===== config.mk =====
export PLATFORM = ihp-sg13g2
export DESIGN_NAME = pixel_stream_parser
export DESIGN_NICKNAME = d
export VERILOG_FILES = /design/src/rtl/pixel_stream_parser.sv
export SDC_FILE = /design/constraint.sdc
export NUM_CORES = 1
export LEC_CHECK = 0
export BUFFER_PORTS_ARGS = -buffer_cell sg13g2_buf_4
export CORE_MARGIN = 22
export CORE_UTILIZATION = 45
export CTS_BUF_LIST = sg13g2_buf_2
export DETAILED_ROUTE_END_ITERATION = 16
export HOLD_SLACK_MARGIN = 0.12
export PLACE_DENSITY = 0.68
export SLEW_MARGIN = 25
export SYNTH_ARGS = -nofsm -noshare
export SYNTH_HDL_FRONTEND = slang
export SYNTH_SLANG_ARGS = --single-unit

===== constraint.sdc =====
create_clock -name clk -period 1.8 [get_ports clk]
set_input_delay 0.36 -clock clk [delete_from_list [all_inputs] [get_ports clk]]
set_output_delay 0.36 -clock clk [all_outputs]
set_load 0.005 [all_outputs]

===== src/rtl/pixel_stream_parser.sv =====
// Pixel stream parser: turns a UART byte stream (sync, height, width, pixel
// bytes, XOR checksum) into a valid/ready pixel stream with x/y coordinates.
module pixel_stream_parser #(
  parameter int         CHANNELS    = 3,
  parameter int         DIM_W       = 8,
  parameter logic [7:0] SYNC_BYTE   = 8'hA5,
  parameter int         TIMEOUT_CYC = 100000
) (
  input  logic                  clk,
  input  logic                  reset,
  input  logic [7:0]            rx_data,
  input  logic                  rx_valid,
  output logic [CHANNELS*8-1:0] pix_data,
  output logic                  pix_valid,
  input  logic                  pix_ready,
  output logic [DIM_W-1:0]      pix_x,
  output logic [DIM_W-1:0]      pix_y,
  output logic [DIM_W-1:0]      height,
  output logic [DIM_W-1:0]      width,
  output logic                  busy,
  output logic                  frame_done,
  output logic                  frame_err
);

  localparam int               DIM_BYTES = DIM_W / 8;
  localparam int               TO_W      = $clog2(TIMEOUT_CYC + 1);
  localparam logic [1:0]       DIM_LAST  = 2'(DIM_BYTES - 1);
  localparam logic [1:0]       CH_LAST   = 2'(CHANNELS - 1);
  localparam logic [TO_W-1:0]  TO_LAST   = TO_W'(TIMEOUT_CYC - 1);
  localparam logic [TO_W-1:0]  TO_ONE    = TO_W'(1);
  localparam logic [DIM_W-1:0] DIM_ONE   = DIM_W'(1);
  localparam logic [DIM_W-1:0] DIM_ZERO  = '0;

  typedef enum logic [2:0] {IDLE, HDR_H, HDR_W, PIXEL, CHECK, DRAIN} state_t;

  state_t                  state_q;
  logic [1:0]              cnt_q;
  logic [7:0]              xor_q;
  logic [CHANNELS*8-1:0]   asm_q;
  logic [DIM_W-1:0]        height_q, width_q;
  logic [DIM_W-1:0]        cur_x_q, cur_y_q;
  logic [TO_W-1:0]         idle_cnt_q;
  logic [CHANNELS*8-1:0]   pix_data_q;
  logic                    pix_valid_q;
  logic [DIM_W-1:0]        pix_x_q, pix_y_q;
  logic                    frame_done_q, frame_err_q;

  logic [DIM_W+7:0]        height_sh_s, width_sh_s;
  logic [DIM_W-1:0]        height_d, width_d;
  logic [CHANNELS*8-1:0]   asm_d;
  logic [7:0]              xor_d;
  logic                    x_last_s, y_last_s, timeout_s, out_held_s, timed_s;

  // Next values for the shift/assembly registers and frame-position flags.
  always_comb begin
    height_sh_s = {height_q, rx_data};
    width_sh_s  = {width_q, rx_data};
    height_d    = height_sh_s[DIM_W-1:0];
    width_d     = width_sh_s[DIM_W-1:0];
    asm_d       = asm_q;
    asm_d[{cnt_q, 3'b000} +: 8] = rx_data;
    xor_d       = xor_q ^ rx_data;
    x_last_s    = (cur_x_q == (width_q - DIM_ONE));
    y_last_s    = (cur_y_q == (height_q - DIM_ONE));
    out_held_s  = pix_valid_q && !pix_ready;
    timed_s     = (state_q != IDLE) && (state_q != DRAIN);
    timeout_s   = timed_s && !rx_valid && (idle_cnt_q == TO_LAST);
  end

  // Frame FSM with the datapath and all registered outputs.
  always_ff @(posedge clk or negedge reset) begin
    if (!reset) begin
      state_q      <= IDLE;
      cnt_q        <= 2'd0;
      xor_q        <= 8'h00;
      asm_q        <= '0;
      height_q     <= '0;
      width_q      <= '0;
      cur_x_q      <= '0;
      cur_y_q      <= '0;
      idle_cnt_q   <= '0;
      pix_data_q   <= '0;
      pix_valid_q  <= 1'b0;
      pix_x_q      <= '0;
      pix_y_q      <= '0;
      frame_done_q <= 1'b0;
      frame_err_q  <= 1'b0;
    end else begin
      frame_done_q <= 1'b0;
      frame_err_q  <= 1'b0;
      if (pix_valid_q && pix_ready) begin
        pix_valid_q <= 1'b0;
      end
      if (!timed_s || rx_valid) begin
        idle_cnt_q <= '0;
      end else begin
        idle_cnt_q <= idle_cnt_q + TO_ONE;
      end

      if (timeout_s) begin
        frame_err_q <= 1'b1;
        state_q     <= IDLE;
      end else begin
        case (state_q)
          IDLE: begin
            if (rx_valid && (rx_data == SYNC_BYTE)) begin
              state_q  <= HDR_H;
              cnt_q    <= 2'd0;
              xor_q    <= 8'h00;
              height_q <= '0;
              width_q  <= '0;
              cur_x_q  <= '0;
              cur_y_q  <= '0;
            end
          end
          HDR_H: begin
            if (rx_valid) begin
              height_q <= height_d;
              xor_q    <= xor_d;
              if (cnt_q == DIM_LAST) begin
                cnt_q   <= 2'd0;
                state_q <= HDR_W;
              end else begin
                cnt_q <= cnt_q + 2'd1;
              end
            end
          end
          HDR_W: begin
            if (rx_valid) begin
              width_q <= width_d;
              xor_q   <= xor_d;
              if (cnt_q == DIM_LAST) begin
                cnt_q <= 2'd0;
                if ((height_q == DIM_ZERO) || (width_d == DIM_ZERO)) begin
                  frame_err_q <= 1'b1;
                  state_q     <= IDLE;
                end else begin
                  state_q <= PIXEL;
                end
              end else begin
                cnt_q <= cnt_q + 2'd1;
              end
            end
          end
          PIXEL: begin
            if (rx_valid) begin
              xor_q <= xor_d;
              asm_q <= asm_d;
              if (cnt_q == CH_LAST) begin
                cnt_q <= 2'd0;
                if (out_held_s) begin
                  // Consumer still holds the previous pixel: overflow.
                  frame_err_q <= 1'b1;
                  pix_valid_q <= 1'b0;
                  state_q     <= IDLE;
                end else begin
                  pix_data_q  <= asm_d;
                  pix_valid_q <= 1'b1;
                  pix_x_q     <= cur_x_q;
                  pix_y_q     <= cur_y_q;
                  if (x_last_s) begin
                    cur_x_q <= '0;
                    cur_y_q <= cur_y_q + DIM_ONE;
                    if (y_last_s) begin
                      state_q <= CHECK;
                    end
                  end else begin
                    cur_x_q <= cur_x_q + DIM_ONE;
                  end
                end
              end else begin
                cnt_q <= cnt_q + 2'd1;
              end
            end
          end
          CHECK: begin
            if (rx_valid) begin
              if (rx_data == xor_q) begin
                state_q <= DRAIN;
              end else begin
                frame_err_q <= 1'b1;
                state_q     <= IDLE;
              end
            end
          end
          DRAIN: begin
            // Only signal completion once the last pixel has left.
            if (!pix_valid_q) begin
              frame_done_q <= 1'b1;
              state_q      <= IDLE;
            end
          end
          default: begin
            state_q <= IDLE;
          end
        endcase
      end
    end
  end

  assign pix_data   = pix_data_q;
  assign pix_valid  = pix_valid_q;
  assign pix_x      = pix_x_q;
  assign pix_y      = pix_y_q;
  assign height     = height_q;
  assign width      = width_q;
  assign busy       = (state_q != IDLE);
  assign frame_done = frame_done_q;
  assign frame_err  = frame_err_q;

endmodule


==> results of run 1 <==
area by class of cell:
cell class                 instances  area, sq um  area share
timing repair buffer             163         1790       0.136
clock buffer                      49          445      0.0336
sequential                       121         5930       0.449
multi-input combinational        476         4950       0.375
clock inverter                     7         38.1     0.00288
inverter                           9         52.6     0.00398
critical path, delay by kind of cell:
family	cells	cell delay (ps)
simple gates	6	1020
buf+inv	3	600
compound gates	1	120
flip-flops by register name, indices dropped and copies added (netlist names):
name / cells
frame_done: 1
pix_data: 24
state_q: 3
pix_x: 8
xor_q: 8
frame_err: 1
cnt_q: 2
height: 8
cur_y_q: 8
pix_y: 8
cur_x_q: 8
width: 8
pix_valid: 1
idle_cnt_q: 17
asm_q: 16
cells in the final DEF, fill, tap and decap left out, drive strengths merged, types with 22 or more instances in the layout:
cell and count:
nand2 83, a21oi 28, xor2 22, mux2 46
buf 203, and2 25, o21ai 73, nor2 47
nor2b 25, dfrbpq 121
per-stage QoR:
step / setup WS [ps] / std cells / hold WS, ps / power (uW)
floorplan: 210 / 664 / 270 / 6370
global placement: 59.7 / 758 / 278 / 7100
detailed placement: 3.89 / 758 / 282 / 7160
CTS: 68.3 / 817 / 122 / 8370
global route: 8.52 / 825 / 189 / 8790
finish: 0.912 / 825 / 228 / 8360
report_power, final:
part | total, uW | internal [uW] | switching [uW]
logic | 2300 | 1150 | 1150
registers | 4830 | 4540 | 291
clock network | 1230 | 544 | 687
total | 8360 | 6230 | 2130
Yosys cell counts (2+ instances only):
library cell / n / area, sq um
xnor2_1: 15 / 218
or4_1: 3 / 43.5
a221oi_1: 4 / 58.1
nor4_2: 3 / 65.3
xor2_1: 22 / 319
mux2_2: 3 / 59.9
and2_1: 25 / 227
buf_4: 7 / 102
nor2_1: 47 / 341
nor2b_1: 22 / 200
buf_2: 10 / 90.7
nand2b_1: 20 / 181
nand4_1: 7 / 76.2
buf_8: 10 / 236
inv_2: 2 / 14.5
dfrbpq_1: 121 / 5930
nand3_1: 12 / 109
nor3_1: 15 / 136
o21ai_1: 73 / 662
a21oi_1: 28 / 254
a21o_1: 16 / 203
mux2_1: 43 / 780
a22oi_1: 5 / 54.2
or2_1: 3 / 27.2
inv_1: 7 / 38.1
nor4_1: 15 / 163
and3_1: 4 / 50.8
nand2_1: 83 / 602
buf_1: 30 / 218
and4_1: 3 / 43.5
nor2b_2: 3 / 38.1
worst paths after layout:
check	from	to	slack, ps	depth (start not counted)
max	rx_data[3]	cur_x_q[6]	0.9	10
min in group asynchronous	reset	cur_x_q[6]	270	2
min reg2reg	pix_data[15]	pix_data[15]	290	2
max reg2reg	width[0]	cur_x_q[6]	160	9
max in group asynchronous	reset	xor_q[1]	1110	3
min	rx_data[6]	pix_data[14]	230	4
timing repair:
item                                    in CTS  in global routing
endpoints found under the setup margin       0                  9
hold buffers                                 3                  6
resized for setup                            0                  1
hold endpoints to repair                     3                  5
setup buffers                                0                  2
cells by family after synthesis:
kind of cell              after synthesis
and+or+nand+nor                       267
AOI/OAI and AO/OA                     126
DFF                                   121
buffers and inverters                  67
muxes                                  46
xor gates and xnor gates               37
layer usage:
metal,wire (microns),vias up,global-route usage
Metal5,26,-,0
Metal4,840,2,0.00276
Metal1,-,2660,-
Metal3,9930,137,0.115
Metal2,11900,2439,0.179
==> reports/qor.csv, run 1 <==
metric,value,unit
finalCriticalPeriod,1800,ps
routabilityCongestion,0.525,
post_drt_wl_per_cell,27.5,microns
ctsHtreeMaxLevel,5,
synth_area_per_cell,17.5,sq um
critical_path_required,2110,ps
yosys.area_share.simple,0.201,
antenna_found_initial,0,
nNetsFinal,832,
synthFlopType,dfrbpq_1,
ys_types,34,
grt_pass1_wl,35.2,mm
slew_violations,0,
globalRouteOverflowTotal,0,
numPortBuffers,71,
drive_gt1_frac,0.171,
path_class,in -> reg,
netlist_instances,664,
final_util,0.519,
synth_xor_area_frac,0.0462,
core-area,25500,sq um
drc_errors,0,
yosysWarningCount,1,
fin_area,13200,sq um
cpMostUsedCell,nor4_1,
clk_latency,440,ps
synthMuxAreaShare,0.0723,
area_growth,13.7,%
syn_nets,676,
fp.dieH,205,microns
end_kind,register,
drv_cap,0,
status,"finished, violations left",
dr.pass1.iters,4,
worst_pin_slew,355,ps
path_max_fanout,6,
max-slew-margin-rel,0.858,
rows,42,
syn_area,11600,sq um
cellPowerDensity,633,nW/um^2
synth_comb_area_leader,simple AND/OR/NAND/NOR gates,
grt_max_degree,17,
synth_seq_area_share,0.510,
avgViaCountPerCell,6.35,
cts.path.max_buffers,3,
critical-path-slowest-cell,dlygate4sd3_1,
start_kind,primary input,
hpwl,17.1,mm
critPathMaxStageDelay,360,ps
initialDrtViolationCount,284,
drtAntennaViolNets,0,
path_clk_slew,50,ps
start_util,0.456,
n_tap_cell,0,
postSynthRegisterBits,121,
cts_made_buffers,49,
nFillCells,1404,
fmax,556,MHz
fanout_violations,1,
grt_use_total,0.0723,
skew,29.4,ps
fin_setup_tns,0,ps
hold_class,in -> reg,
ir_worst_vdd,5.52,mV
wirelength,22.7,mm
first_global_vias,5254,
finalSetupViolCount,0,
die-area,41900,sq um
synth_compound_area_frac,0.106,
hold_viol,0,
rsz0062_at_grt,no,
worstPathArrival,2110,ps
dpl_cell_area,12600,sq um
clkSinkCount,121,
ioPinCount,72,
p_leak,0.845,uW
fin_crit_sh,0.999,
clk_root_buffer_cell,buf_2,
via_count,5238,
path_cells,dlygate4sd3_1 > buf_4 > nor4_1 > nand3_1 > and2_1 > or2_1 > nand2b_1 > buf_2 > nor4_1 > a21o_1,
violations,fanout limit,
diodes,0,
fp.dieW,205,microns
cts_tree,done,
No activity file was read; power rests on OpenSTA's default activity.
==> inputs of run 2 (changes only) <==
--- a/config.mk
+++ b/config.mk
@@ -7,3 +7,3 @@
 export LEC_CHECK = 0
-export BUFFER_PORTS_ARGS = -buffer_cell sg13g2_buf_4
+export BUFFER_PORTS_ARGS = -buffer_cell sg13g2_buf_2
 export CORE_MARGIN = 22
--- a/constraint.sdc
+++ b/constraint.sdc
@@ -3,2 +3,2 @@
 set_output_delay 0.36 -clock clk [all_outputs]
-set_load 0.005 [all_outputs]
+set_load 0.1 [all_outputs]
==> run 2 against run 1 <==
Against the previous run:
- the flow still finishes with violations (fanout limit)
- register-to-register slack worse by 60 ps
- non-clock buffer count down 14
- combinational power up 44%
- fmax up 6.0%
- sequential share of layout area up 2.0 points
- global-route usage up 0.074 points
- wire length down 0.29%
- critical path depth down 1
- total power up 12%
- worst hold slack worse by 51 ps
- final cell count down 1.6%
- critical endpoint is now cur_y_q[6]
- largest power group unchanged
==> reports/qor.csv, run 2 (synthesized netlist as in run 1, its figures left out) <==
metric,value,unit,change
rsz0062_at_grt,no,,
cellPowerDensity,742,nW/um^2,+17%
status,"finished, violations left",,
worst-path-buf-inv,2,,-1
hpwl,17.1,mm,-0.26%
min_delay_path_depth,3,,-1
dr.pass1.iters,4,,unchanged
fmax,589,MHz,+6.0%
cts.path.max_buffers,3,,unchanged
worstReg2RegEnd,cur_y_q[6],,
p_leak,0.850,uW,+0.50%
dr_wl_metal4,699,microns,-17%
diodes,0,,unchanged
layout_commonest_cell,buf_2,,
end_kind,register,,
path_cells,or4_1 > nor3_1 > mux2_2 > nor4_2 > buf_2 > buf_1 > nand4_1 > nor2_1 > a21o_1,,
worstHoldEndpoint,height[5],,
critPathTopFamily,simple AND/OR/NAND/NOR gates,,
grt_use_total,0.0731,,+0.000744
via_count,5152,,-1.6%
hold_class,in -> reg,,
dpl_cell_area,12100,sq um,-3.3%
initialDrtViolationCount,295,,+3.9%
antenna_found_initial,0,,unchanged
ir_worst_vdd,12.8,mV,+130%
ioPinCount,72,,unchanged
cts_tree,done,,
avgViaCountPerCell,6.34,,about the same
nNetsFinal,818,,-1.7%
rrSetupSlack,100,ps,-60 ps
path_class,reg -> reg,,
skew,22.8,ps,-6.60 ps
rows,42,,unchanged
n_tap_cell,0,,unchanged
fp.dieH,205,microns,unchanged
path_clk_slew,50,ps,about the same
drive_gt1_frac,0.176,,+0.00520
wirelength,22.6,mm,-0.29%
ctsHtreeMaxLevel,5,,unchanged
slew_violations,0,,unchanged
r2r-start,width[1],,
routabilityCongestion,0.527,,+0.30%
path_max_fanout,8,,+2
drc_errors,0,,unchanged
worstPathArrival,2010,ps,-100 ps
fin_area,12700,sq um,-4.2%
fanout_violations,1,,unchanged
first_global_vias,5280,,+0.49%
clk_root_buffer_cell,buf_2,,
grt_pass1_wl,35.5,mm,+0.92%
fin_crit_sh,0.943,,-0.0561
start_util,0.456,,unchanged
min-delay-start,rx_data[5],,
wl_metal3,9.79,mm,-1.4%
grt_max_degree,17,,unchanged
finalCriticalPeriod,1700,ps,-101 ps
fp.dieW,205,microns,unchanged
final_util,0.497,,-0.0219
clkSinkCount,121,,unchanged
final_cell_mix,"buf_2 (127), dfrbpq_1 (118), nand2_1 (82)",,
r2r_cells,9,,unchanged
start_kind,register,,
critical-path-slowest-cell,or4_1,,
area_growth,8.95,%,
critical_path_required,2110,ps,about the same
max-slew-margin-rel,0.854,,-0.00454
worst_pin_slew,367,ps,+11.4 ps
largest_reg_flops,24,,unchanged
hold_viol,0,,unchanged
clk_latency,440,ps,about the same
die-area,41900,sq um,unchanged
numPortBuffers,71,,unchanged
globalRouteOverflowTotal,0,,unchanged
critPathMaxStageDelay,240,ps,-120 ps
drtAntennaViolNets,0,,unchanged
cts_made_buffers,49,,unchanged
core-area,25500,sq um,unchanged
post_drt_wl_per_cell,27.9,microns,+1.3%
violations,fanout limit,,
drv_cap,0,,unchanged
drt-metal2-wl,12.2,mm,+2.0%
finalSetupViolCount,0,,unchanged
[run 2: per-layer routing]
| metal | global-route usage | up-vias | part of all wire |
|---|---|---|---|
| Metal4 | 0.00138 | 0 | 0.031 |
| Metal1 | - | 2632 | - |
| Metal3 | 0.114 | 146 | 0.43 |
| Metal2 | 0.184 | 2374 | 0.54 |
| Metal5 | 0 | - | 0 |
[run 2: worst max path at each step]
stage | startpoint | to | cells after the start | slack (ps)
4_1_cts | width[1] | cur_y_q[6] | 9 | 70
2_1_floorplan | width[7] | state_q[1] | 8 | 30
3_3_place_gp | rx_data[1] | cur_x_q[1] | 10 | 60
3_5_place_dp | rx_data[1] | xor_q[5] | 8 | -30
5_1_grt | width[1] | cur_y_q[6] | 9 | 10
6_report | width[1] | cur_y_q[6] | 9 | 100
[run 2: what timing repair did]
action                                  4_1_cts  5_1_grt
hold buffers                                  0        1
endpoints found under the setup margin        0       11
gates resized for setup                       0        2
endpoints found under the hold margin         0        1
setup buffers                                 0        0
[run 2: cell type report]
class,count,area (sq um)
Clock inverter,7,38.1
Inverter,9,52.6
Clock buffer,50,454
Timing Repair Buffer,149,1230
Sequential cell,121,5930
Fill cell,1514,12800
Multi-Input combinational cell,476,4950
[run 2: tightest hold or removal path, delay by kind of cell]
family	cells	cell delay (ps)
buf+inv	1	90
compound gates	1	60
simple gates	1	40
[run 2: through the flow]
stage                     setup WS (ps)  power [uW]  instances  hold slack (ps)  TNS, ps
after floorplan                    28.8        7560        664              281        0
after global placement             64.9        8110        754              274        0
after detailed placement          -27.3        8190        754              277    -67.3
after CTS                          72.7        9410        811              142        0
after global routing               10.0        9820        812              124        0
final                               102        9390        812              177        0
[run 2: where the power goes]
part / total [uW] / internal, uW / switching, uW
logic: 3310 / 996 / 2310
registers: 4830 / 4540 / 293
clock network: 1250 / 555 / 695
